<file path="src/rtl/alu_pkg.sv">
// ALU op codes, sequencer command codes and sequencer state encoding.
// ALU_SEQ_WIDE_EN adds the 16-bit commands and the high-byte states.
package alu_pkg;

    localparam logic [2:0] ALU_ADD = 3'd0;
    localparam logic [2:0] ALU_SUB = 3'd1;
    localparam logic [2:0] ALU_INC = 3'd2;
    localparam logic [2:0] ALU_DEC = 3'd3;
    localparam logic [2:0] ALU_AND = 3'd4;
    localparam logic [2:0] ALU_OR  = 3'd5;
    localparam logic [2:0] ALU_XOR = 3'd6;
    localparam logic [2:0] ALU_ADC = 3'd7;

    localparam logic [3:0] CMD_ADD16 = 4'd8;
    localparam logic [3:0] CMD_INC16 = 4'd9;
    localparam logic [3:0] CMD_AND16 = 4'd10;
    localparam logic [3:0] CMD_OR16  = 4'd11;
    localparam logic [3:0] CMD_XOR16 = 4'd12;

    typedef enum logic [2:0] {
        IDLE     = 3'd0,
        ISSUE_LO = 3'd1,
        WAIT_LO  = 3'd2,
`ifdef ALU_SEQ_WIDE_EN
        ISSUE_HI = 3'd3,
        WAIT_HI  = 3'd4,
`endif
        RESP     = 3'd5
    } state_t;

    // ALU op for the low byte; 8-bit commands pass straight through.
    function automatic logic [2:0] lo_op(input logic [3:0] cmd);
        logic [2:0] op;
        op = cmd[2:0];
        case (cmd)
            CMD_ADD16: op = ALU_ADD;
            CMD_INC16: op = ALU_INC;
            CMD_AND16: op = ALU_AND;
            CMD_OR16:  op = ALU_OR;
            CMD_XOR16: op = ALU_XOR;
            default:   op = cmd[2:0];
        endcase
        return op;
    endfunction

    // ALU op for the high byte: arithmetic chains through the ALU carry flag.
    function automatic logic [2:0] hi_op(input logic [3:0] cmd);
        logic [2:0] op;
        if ((cmd == CMD_ADD16) || (cmd == CMD_INC16))
            op = ALU_ADC;
        else
            op = lo_op(cmd);
        return op;
    endfunction

endpackage

</file>
<file path="src/rtl/alu_seq.sv">
// Command sequencer driving an external registered 8-bit ALU.
// ALU_SEQ_WIDE_EN compiles in 16-bit commands 8-12; without it they are reserved.
//
// state    | meaning
// ---------+---------------------------------------------------
// IDLE     | ready for a command
// ISSUE_LO | low bytes presented, alu_enable high
// WAIT_LO  | capture low-byte result and flags
// ISSUE_HI | high bytes presented, alu_enable high (wide only)
// WAIT_HI  | capture high-byte result, merge flags (wide only)
// RESP     | response held until rsp_ready
module alu_seq
    import alu_pkg::*;
#(
    parameter logic [15:0] RESERVED_DATA = 16'h0000
) (
    input  logic        clk,
    input  logic        reset,
    input  logic        cmd_valid,
    output logic        cmd_ready,
    input  logic [3:0]  cmd_op,
    input  logic [15:0] cmd_a,
    input  logic [15:0] cmd_b,
    output logic        rsp_valid,
    input  logic        rsp_ready,
    output logic [15:0] rsp_data,
    output logic        rsp_zero,
    output logic        rsp_carry,
    output logic        rsp_err,
    output logic        alu_enable,
    output logic [2:0]  alu_op,
    output logic [7:0]  alu_a,
    output logic [7:0]  alu_b,
    input  logic [7:0]  alu_out,
    input  logic        alu_zero,
    input  logic        alu_carry
);

`ifdef ALU_SEQ_WIDE_EN
    localparam int OPW = 16;
    logic [7:0] r_res_hi;
    logic       w_wide;
    logic       w_arith16;
`else
    localparam int OPW = 8;
    logic       w_unused;
    assign w_unused = ^{cmd_a[15:8], cmd_b[15:8]};
`endif

    state_t           r_state;
    state_t           w_next;
    logic [3:0]       r_op;
    logic [OPW-1:0]   r_a;
    logic [OPW-1:0]   r_b;
    logic [7:0]       r_res_lo;
    logic             r_zero;
    logic             r_carry;
    logic             r_err;
    logic             w_accept;
    logic             w_reserved;

`ifdef ALU_SEQ_WIDE_EN
    assign w_reserved = (cmd_op > CMD_XOR16);
    assign w_wide     = (r_op >= CMD_ADD16);
    assign w_arith16  = (r_op == CMD_ADD16) || (r_op == CMD_INC16);
`else
    assign w_reserved = cmd_op[3];
`endif

    assign w_accept = cmd_valid & cmd_ready;

    // State register
    always_ff @(posedge clk) begin
        if (reset)
            r_state <= IDLE;
        else
            r_state <= w_next;
    end

    // Next state and handshake/ALU drive; reset forces all strobes low
    always_comb begin
        w_next     = r_state;
        cmd_ready  = 1'b0;
        rsp_valid  = 1'b0;
        alu_enable = 1'b0;
        alu_op     = lo_op(r_op);
        alu_a      = r_a[7:0];
        alu_b      = r_b[7:0];
        case (r_state)
            IDLE: begin
                cmd_ready = 1'b1;
                if (cmd_valid)
                    w_next = w_reserved ? RESP : ISSUE_LO;
            end
            ISSUE_LO: begin
                alu_enable = 1'b1;
                w_next     = WAIT_LO;
            end
            WAIT_LO: begin
`ifdef ALU_SEQ_WIDE_EN
                w_next = w_wide ? ISSUE_HI : RESP;
`else
                w_next = RESP;
`endif
            end
`ifdef ALU_SEQ_WIDE_EN
            ISSUE_HI: begin
                alu_enable = 1'b1;
                alu_op     = hi_op(r_op);
                alu_a      = r_a[15:8];
                alu_b      = (r_op == CMD_INC16) ? 8'h00 : r_b[15:8];
                w_next     = WAIT_HI;
            end
            WAIT_HI: begin
                w_next = RESP;
            end
`endif
            RESP: begin
                rsp_valid = 1'b1;
                if (rsp_ready)
                    w_next = IDLE;
            end
            default: w_next = IDLE;
        endcase
        if (reset) begin
            cmd_ready  = 1'b0;
            rsp_valid  = 1'b0;
            alu_enable = 1'b0;
        end
    end

    // Command capture and result/flag accumulation
    always_ff @(posedge clk) begin
        if (reset) begin
            r_op     <= 4'd0;
            r_a      <= '0;
            r_b      <= '0;
            r_res_lo <= 8'd0;
            r_zero   <= 1'b0;
            r_carry  <= 1'b0;
            r_err    <= 1'b0;
`ifdef ALU_SEQ_WIDE_EN
            r_res_hi <= 8'd0;
`endif
        end else if (w_accept) begin
            r_op     <= cmd_op;
            r_a      <= cmd_a[OPW-1:0];
            r_b      <= cmd_b[OPW-1:0];
            r_res_lo <= 8'd0;
            r_zero   <= 1'b0;
            r_carry  <= 1'b0;
            r_err    <= w_reserved;
`ifdef ALU_SEQ_WIDE_EN
            r_res_hi <= 8'd0;
`endif
        end else if (r_state == WAIT_LO) begin
            r_res_lo <= alu_out;
            r_zero   <= alu_zero;
            r_carry  <= alu_carry;
        end
`ifdef ALU_SEQ_WIDE_EN
        else if (r_state == WAIT_HI) begin
            r_res_hi <= alu_out;
            r_zero   <= r_zero & alu_zero;
            r_carry  <= w_arith16 & alu_carry;
        end
`endif
    end

`ifdef ALU_SEQ_WIDE_EN
    assign rsp_data = r_err ? RESERVED_DATA : {r_res_hi, r_res_lo};
`else
    assign rsp_data = r_err ? RESERVED_DATA : {8'h00, r_res_lo};
`endif
    assign rsp_zero  = r_zero;
    assign rsp_carry = r_carry;
    assign rsp_err   = r_err;

endmodule

</file>
<file path="config.mk">
export PLATFORM = asap7
export DESIGN_NAME = alu_seq
export DESIGN_NICKNAME = d
export VERILOG_FILES = /design/src/rtl/alu_pkg.sv /design/src/rtl/alu_seq.sv
export SDC_FILE = /design/constraint.sdc
export NUM_CORES = 1
export LEC_CHECK = 0
export ABC_CLOCK_PERIOD_IN_PS = 160
export BUFFER_PORTS_ARGS = -buffer_cell BUFx2_ASAP7_75t_R
export CORE_MARGIN = 1.2
export CORE_UTILIZATION = 40
export CORNER = BC
export CTS_CLUSTER_SIZE = 16
export DETAILED_ROUTE_END_ITERATION = 10
export PLACE_DENSITY = 0.81
export SYNTH_ARGS = -nofsm -noshare
export SYNTH_HDL_FRONTEND = slang
export SYNTH_SLANG_ARGS = --single-unit
</file>
<file path="constraint.sdc">
# times in ps, capacitances in fF
create_clock -name clk -period 160 [get_ports clk]
set_input_delay 16 -clock clk [delete_from_list [all_inputs] [get_ports clk]]
set_output_delay 16 -clock clk [all_outputs]
set_load 0.5 [all_outputs]
</file>
# ---- Word level (Yosys, flattened, before mapping)
# Cells that the tools add are included.
dict set report word_totals {
  input_bits 50
  out_inout_bits 41
  n_memories 0
  latch_bits 0
  elab_cells 34
  mem_bits_ro 0
  register_bits 34
  ramBits 0
}
dict set report op_classes {
  n_bitwise 1
  n_mux 12
  div_mod_pow 0
  n_eq_ne 10
  add_sub_neg 0
  n_lt_le_gt_ge 0
  reduce_logical 3
  n_mul 0
  shifts 0
}
# operator n
set ops {}
lappend ops {{4-bit equality test, second input constant} 5}
lappend ops {{3-bit one-hot mux with 5 select lines} 1}
lappend ops {{3-bit one-hot mux with 4 select lines} 1}
lappend ops {{3-bit 2-to-1 mux} 3}
lappend ops {{8-bit 2-to-1 mux} 1}
lappend ops {{1-bit 2-to-1 mux} 6}
lappend ops {{2-bit inequality test, second input constant} 2}
lappend ops {{3-bit by 1-bit equality test with 1-bit output, second input constant} 1}
lappend ops {{3-bit by 2-bit equality test with 1-bit output, second input constant} 1}
lappend ops {{3-bit equality test, second input constant} 1}
lappend ops {{3-bit logical NOT} 1}
lappend ops {{2-bit AND reduction} 1}
lappend ops {{2-bit OR reduction} 1}
lappend ops {{1-bit AND} 1}

# ---- Logic depth before layout (Yosys ltp)
# Gate-level depths: netlist of the first run.
dict set report depth {
  word_depth 5
  depth_mapped 6
  depth_no_buf 3
}

# ---- Worst setup path after synthesis of the first run
# No wires, ideal clock.
dict set report synth_path {
  kind {flip-flop to flip-flop}
  startpoint {register r_state[1]}
  endpoint {register r_op[2]}
  arrival_time_ps 130.6
  setup_time_ps 15.2
  setup_slack_ps 14.2
  synth_period_minus_slack_ps 145.8
  required_ps 144.8
  stages_incl_launch_ff 6
  path_buffers 2
  cell_sequence {DFFHQNx1 -> BUFx6f -> AND4x2 -> BUFx6f -> OR2x2 -> OA211x2}
}
dict set report synth_via {
  elab_chain_len 4
}
# item line_no
set synth_rtl {}
lappend synth_rtl {{from (decl)} alu_seq.sv:50} ;# state_t r_state;
lappend synth_rtl {{from (signal assigned)} alu_seq.sv:77} ;# r_state <= w_next;
lappend synth_rtl {{3-bit logical NOT} alu_seq.sv:89} ;# case (r_state)
lappend synth_rtl {{1-bit 2-to-1 mux} alu_seq.sv:89}
lappend synth_rtl {{1-bit 2-to-1 mux} alu_seq.sv:125} ;# if (reset) begin
lappend synth_rtl {{1-bit AND} alu_seq.sv:70} ;# assign w_accept = cmd_valid & cmd_ready;
lappend synth_rtl {{to (signal assigned)} alu_seq.sv:146} ;# r_op <= cmd_op;
lappend synth_rtl {{to (decl)} alu_seq.sv:52} ;# logic [3:0] r_op;
# No other way between the ends.
# A chain may end at the register's enable or synchronous reset.

==> results of run 1 <==
[power by group through the flow]
stage	clock, mW	sequential (mW)	combinational [mW]
global route	0.177	0.360	0.271
detailed placement	0	0.373	0.210
finish	0.167	0.359	0.258
CTS	0.170	0.359	0.241
global placement	0	0.372	0.208
floorplan	0	0.368	0.166
[state kept, by name, summed over array words and instances (netlist names)]
signal and cells:
alu_a 8, alu_b 8, r_op 3, r_res_lo 8
r_state 3, rsp_carry 1, rsp_err 1, rsp_zero 1
[layout make-up]
cell class / instances / share of cell area (%)
Inverter: 36 / 4.58
Tie cell: 8 / 0.990
Multi-Input combinational cell: 108 / 33.1
Sequential cell: 33 / 27.3
Timing Repair Buffer: 115 / 27.8
Clock buffer: 8 / 1.65
Tap cell: 56 / 4.62
[cell usage in the layout (no fill, tap or decap), types with 2 or more instances in the layout]
cell	n
BUFx3	28
BUFx6f	14
OR4x1	2
BUFx2	81
INVx1	33
TIELOx1	8
OR3x1	3
AO221x1	10
AND4x1	25
NOR2x1	10
OA211x2	20
DFFHQNx2	2
AO21x1	3
INVx2	3
AND2x4	8
OR2x2	19
DFFHQNx1	31
[worst max-delay path: cells and delay by family (launching register included)]
kind          cells  cell delay, ps
simple gates      2              37
buf+inv           2              28
flops             1              42
[cell usage after synthesis, types with 2 or more instances]
cell type | count | area [um2]
DFFHQNx1 | 33 | 9.62
OR3x1 | 3 | 0.262
AND2x2 | 9 | 0.787
OA211x2 | 20 | 2.33
AO21x1 | 3 | 0.262
AO221x1 | 10 | 1.46
BUFx6f | 6 | 0.875
BUFx2 | 20 | 1.46
INVx1 | 35 | 1.53
AND4x1 | 25 | 2.55
NOR2x1 | 10 | 0.875
OR4x1 | 2 | 0.204
OR2x2 | 19 | 1.66
[metal layers]
| layer | up-vias | routed length (um) | global-route usage (%) |
|---|---|---|---|
| M1 | 883 | - | - |
| M2 | 1096 | 224 | 13.3 |
| M3 | 142 | 296 | 12.9 |
| M4 | 46 | 56 | 2.83 |
| M5 | 0 | 38 | 3.16 |
| M6 | 0 | 0 | 0 |
| M7 | - | 0 | 0 |
[per-stage QoR]
step / TNS (ps) / setup WS, ps / hold WS, ps / power [mW] / std cells
after floorplan: 0 / 14.2 / 25.6 / 0.535 / 212
after global placement: 0 / 9.31 / 38.4 / 0.580 / 320
after detailed placement: 0 / 8.58 / 38.6 / 0.583 / 320
after CTS: -3.82 / -1.48 / 3.99 / 0.770 / 360
after global routing: -61.6 / -6.74 / 3.15 / 0.809 / 364
final: -0.560 / -0.524 / 4.74 / 0.784 / 364
[worst min path at each step]
stage / slack [ps] / cells after the start / startpoint / endpoint
after floorplan: 26 / 2 / reset / r_res_lo[5]$_SDFFE_PP0P_
after global placement: 38 / 2 / cmd_op[1] / r_op[1]$_SDFFE_PP0P_
after detailed placement: 39 / 2 / cmd_b[6] / alu_b[6]$_SDFFE_PP0P_
after CTS: 4 / 3 / alu_out[6] / r_res_lo[6]$_SDFFE_PP0P_
after global routing: 3 / 3 / alu_out[6] / r_res_lo[6]$_SDFFE_PP0P_
final: 5 / 3 / alu_out[5] / r_res_lo[5]$_SDFFE_PP0P_
[logic make-up after synthesis]
group                  Yosys count
and+or+nand+nor                 72
buffers and inverters           63
other                            1
DFF                             33
AOI/OAI and AO/OA               36
[timing repair]
item,4_1_cts,5_1_grt
hold endpoints to repair,20,0
gates cloned,0,1
pin swaps,1,10
hold buffers,20,0
endpoints found under the setup margin,5,32
setup buffers,12,3
gates resized for setup,10,32
==> key figures, run 1 <==
Run status
  – Status: complete, but fails checks
  – Failing checks: setup timing

STA
  – Minimum clock period: about 160 ps
  – # setup viols final: 2
  – Final setup margin: -0.524 ps
  – Final Hold Viols: 0
  – Slew Limit Fails: 0
  – Layout Skew: around 2.1 ps
  – Slew @ Worst Pin: 48.7 ps
  – RSZ-0062 raised after global routing: yes
  – Fin crit share: 100%
  – Worst slew margin: 84.8%
  – Peak Freq: between 6000 and 7000 MHz

Place
  – Detailed placement HPWL: ~410 um
  – Routability cong.: 0.523
  – # port buffers: 66
  – Dpl cell area: between 30 and 40 um2

Critical path
  – R2R Path End: alu_b[1]$_SDFFE_PP0P_
  – CP peak stage delay: about 42 ps
  – Cell count of the worst reg-to-reg path: 5
  – R2R Path Start: r_state[1]$_SDFFE_PP0P_
  – Slowest cell on crit path: DFFHQNx1
  – Crit-path max FO: 5
  – CP Class: register to output pin
  – Crit path from: rsp_err$_SDFFE_PP0P_
  – Worst-path cell chain: INVx1 -> AND4x1 -> OR3x1 -> BUFx3
  – Startpoint types: register
  – Reg2Reg Setup Slack: 0.7 ps
  – Critical Path End: alu_op[1]
  – Worst Path Required: ~140 ps
  – Arr. time, crit path: about 140 ps
  – CP endpoint kind: output pin

Pwr
  – Cell internal pwr: around 0.57 mW
  – Worst VDD drop: just under 5 mV
  – Clock power frac: between 20% and 30%
  – Sw Pwr: roughly 0.22 mW
  – Cell area power density: approximately 22000 nW/um2
  – Leakage: ~24 nW
  – Flop pwr share: around 46%
  – Switching Fraction: approximately 28%
  – Logic gate share of total power: 32.9%

Synthesis
  – Post-synthesis adder-cell area fraction: 0%
  – Cells after synthesis: between 200 and 250
  – Post-synth cell types: 23
  – FFs w/ async S/R, synth: 0%
  – Primary FF master, synth: DFFHQNx1
  – Simple-gate portion of the synthesized area: approximately 27%
  – Post-synthesis xor/xnor area fraction: 0%
  – Post-synth design cell area: 25.1 um2
  – Largest family of logic cells by synthesized area: simple AND/OR/NAND/NOR gates
  – Seq/Total Area, Yosys: a little under two fifths
  – Post-synthesis compound-gate area fraction: between 15 and 20%
  – #FFs+latches synth: 33
  – Syn. warnings: 1
  – Synthesized area per cell: 0.122 um2

Clock network
  – Root Buffer: BUFx2
  – TritonCTS sink count: 33
  – CTS H-tree lvls: 2
  – Max clock buf depth: 2
  – Clk Latency, worst-skew pair: between 30 and 40 ps
  – Cts bufs inserted: 5
  – Clk slew on worst S/H paths: 23 ps
  – TritonCTS clock tree: built

Floorplan
  – Area of the die: between 100 and 150 um2
  – Chip Width: between 10 and 15 um
  – CORE AREA: between 50 and 60 um2
  – Row count: 28
  – Ports: 91
  – Die H: just over 10 um
  – Starting Density: ~42%

Layout
  – Share of layout cells above drive strength 1: 58.1%
  – Diode count: 0
  – Fillers: between 300 and 400
  – FF/Latch Area: a little under 10 um2
  – Area Growth Syn to Fin: 40.9%
  – Fin nets: roughly 360
  – Multi-input logic area: roughly 12 um2
  – Post-layout utilization of the core: 59.7%
  – Final Cell Area: 35.3 um2

Hold path
  – Worst min path class: input port to register

GRT
  – Gr ovfl total: 0
  – First-pass GRT wire length: 929 um
  – GRT Total Usage: under 10%
  – Vias in the first global route: 2088
  – Largest net degree at the start of global routing: 44

Route
  – Post-route ant nets: 0
  – DR pass1 iterations: 4
  – Via-to-Cell Ratio: 5.95
  – Vias: between 2000 and 2500
  – Wirelength per Cell: about 1.7 um
  – Initial DRC count: 54
  – Routed wire length: slightly above 600 um
  – Drc violations: 0

Run
  – Max Cap Viol: 0
Power figures use the tool's default switching activity.
==> run 2, diff against run 1 <==
ABC_CLOCK_PERIOD_IN_PS = 140   (was 160)
CTS_BUF_LIST = BUFx8_ASAP7_75t_R   (was not set)
PLACE_DENSITY = 0.84   (was 0.81)
clock period = 140 ps   (was 160 ps; I/O delays follow)
==> key figures, run 2 (synthesis gave the netlist of run 1 again) <==
Run status
  – Status: complete, but fails checks
  – Failing checks: setup timing

Layout
  – Post-layout utilization of the core: between 60% and 70%
  – Share of layout cells above drive strength 1: between 50% and 60%
  – Area Growth Syn to Fin: 46.2%
  – Commonest non-fill, non-tap cells in the layout: BUFx2 (72), INVx1 (34), DFFHQNx1 (33)
  – Diode count: 0
  – Most common cell after layout, fill and taps aside: BUFx2
  – Fin nets: 364

STA
  – RSZ-0062 raised after global routing: yes
  – Peak Freq: 6060 MHz
  – Worst slew margin: about 82%
  – Final setup margin: -24.9 ps
  – TNS Setup: -420 ps
  – Slew Limit Fails: 0
  – Slew @ Worst Pin: between 50 and 60 ps
  – Minimum clock period: 165 ps
  – Fin crit share: 118%
  – Final Hold Viols: 0
  – Hold Slack: 1.62 ps
  – # setup viols final: 37
  – Layout Skew: 1.19 ps

Place
  – # port buffers: 66
  – Detailed placement HPWL: 411 um
  – Routability cong.: between 0.5 and 0.6

Route
  – DR pass1 iterations: 4
  – DRT M2 WL: ~230 um
  – Post-route ant nets: 0
  – Wirelength per Cell: between 1.5 and 2 um
  – WL M3: about 300 um
  – M4 routed WL: 57 um
  – Vias: between 2000 and 2500
  – Routed wire length: around 630 um
  – Via-to-Cell Ratio: between 6 and 7
  – Initial DRC count: between 80 and 90
  – Drc violations: 0

Run
  – Max Cap Viol: 0

Clock network
  – Cts bufs inserted: 5
  – TritonCTS clock tree: built
  – Root Buffer: BUFx8
  – Clk Latency, worst-skew pair: around 35 ps
  – TritonCTS sink count: 33
  – Clk slew on worst S/H paths: 11 ps
  – Max clock buf depth: 2
  – CTS H-tree lvls: 2

GRT
  – Largest net degree at the start of global routing: 44
  – Gr ovfl total: 0
  – GRT Total Usage: between 6 and 7%
  – Vias in the first global route: roughly 2200
  – First-pass GRT wire length: around 970 um

Critical path
  – Arr. time, crit path: ~150 ps
  – Cell count of the worst reg-to-reg path: 5
  – Worst Path Required: 126 ps
  – CP Class: register to output pin
  – Startpoint types: register
  – R2R Path End: alu_a[6]$_SDFFE_PP0P_
  – Crit-path max FO: 5
  – Reg2Reg Setup Slack: -13 ps
  – CP endpoint kind: output pin
  – R2R Path Start: r_state[0]$_SDFFE_PP0P_

Pwr
  – Leakage: approximately 25 nW
  – Cell area power density: roughly 28000 nW/um2
  – Worst VDD drop: roughly 8 mV

Floorplan
  – Row count: 28
  – Chip Width: ~10 um
  – Starting Density: a little over two fifths
  – Die H: just over 10 um
  – Ports: 91
  – CORE AREA: between 50 and 60 um2
  – Area of the die: 106 um2

Hold path
  – WHS Endpoint: r_state[0]$_SDFFE_PP0P_
  – Worst Hold Launch: rsp_ready
  – Worst min path class: input port to register
  – Worst hold stages: 3
==> run 2: per-layer routing <==
layer  global-route usage, %  part of all wire, %
M2                      14.0                   37
M3                      13.2                   48
M4                      3.20                  9.0
M5                      2.97                  5.5
M6                         0                    0
M7                         0                    0
==> run 2: layout make-up <==
type                       instances  area [um2]
clock buffer                       5       0.875
sequential                        33        9.62
tap                               56        1.63
inverter                          36        1.63
tie                                8       0.350
fill                             334        22.5
clock inverter                     3       0.160
multi-input combinational        108        11.7
timing repair buffer             122        10.7
==> run 2: worst max path at each step <==
stage,end,slack [ps],startpoint
after floorplan,r_op[2]$_SDFFE_PP0P_,-6,r_state[1]$_SDFFE_PP0P_
after global placement,alu_b[7]$_SDFFE_PP0P_,-3,r_state[0]$_SDFFE_PP0P_
after detailed placement,alu_a[6]$_SDFFE_PP0P_,-5,r_state[0]$_SDFFE_PP0P_
after CTS,rsp_valid,-21,r_state[2]$_SDFFE_PP0P_
after global routing,rsp_valid,-28,r_state[1]$_SDFFE_PP0P_
final,rsp_valid,-25,r_state[2]$_SDFFE_PP0P_
==> run 2: critical path, stage by stage, from the launching register on <==
cell      delay [ps]
DFFHQNx1          38
BUFx3             17
BUFx6f            13
OR4x1             26
INVx1              7
BUFx3             12
==> run 2: power by group <==
group / internal [mW] / total, mW / switching (mW)
clock network: 0.168 / 0.297 / 0.129
logic: 0.190 / 0.314 / 0.124
registers: 0.400 / 0.413 / 0.0128
total: 0.758 / 1.02 / 0.266
==> run 2: stage by stage <==
stage | setup WS [ps] | area (um2) | total power, mW | std cells
after floorplan | -5.79 | 25.4 | 0.611 | 212
after global placement | -2.70 | 31.0 | 0.669 | 324
after detailed placement | -4.81 | 31.0 | 0.671 | 324
after CTS | -21.3 | 35.5 | 1.00 | 364
after global routing | -28.3 | 36.7 | 1.06 | 371
final | -24.9 | 36.7 | 1.02 | 371
==> run 2: what timing repair did <==
action                     in CTS  in global routing
setup endpoints to repair      14                 46
hold endpoints to repair       19                  0
cloned                          0                  6
pin swaps                      16                  8
setup buffers                  13                  1
hold buffers                   19                  0
gates resized for setup        31                 21
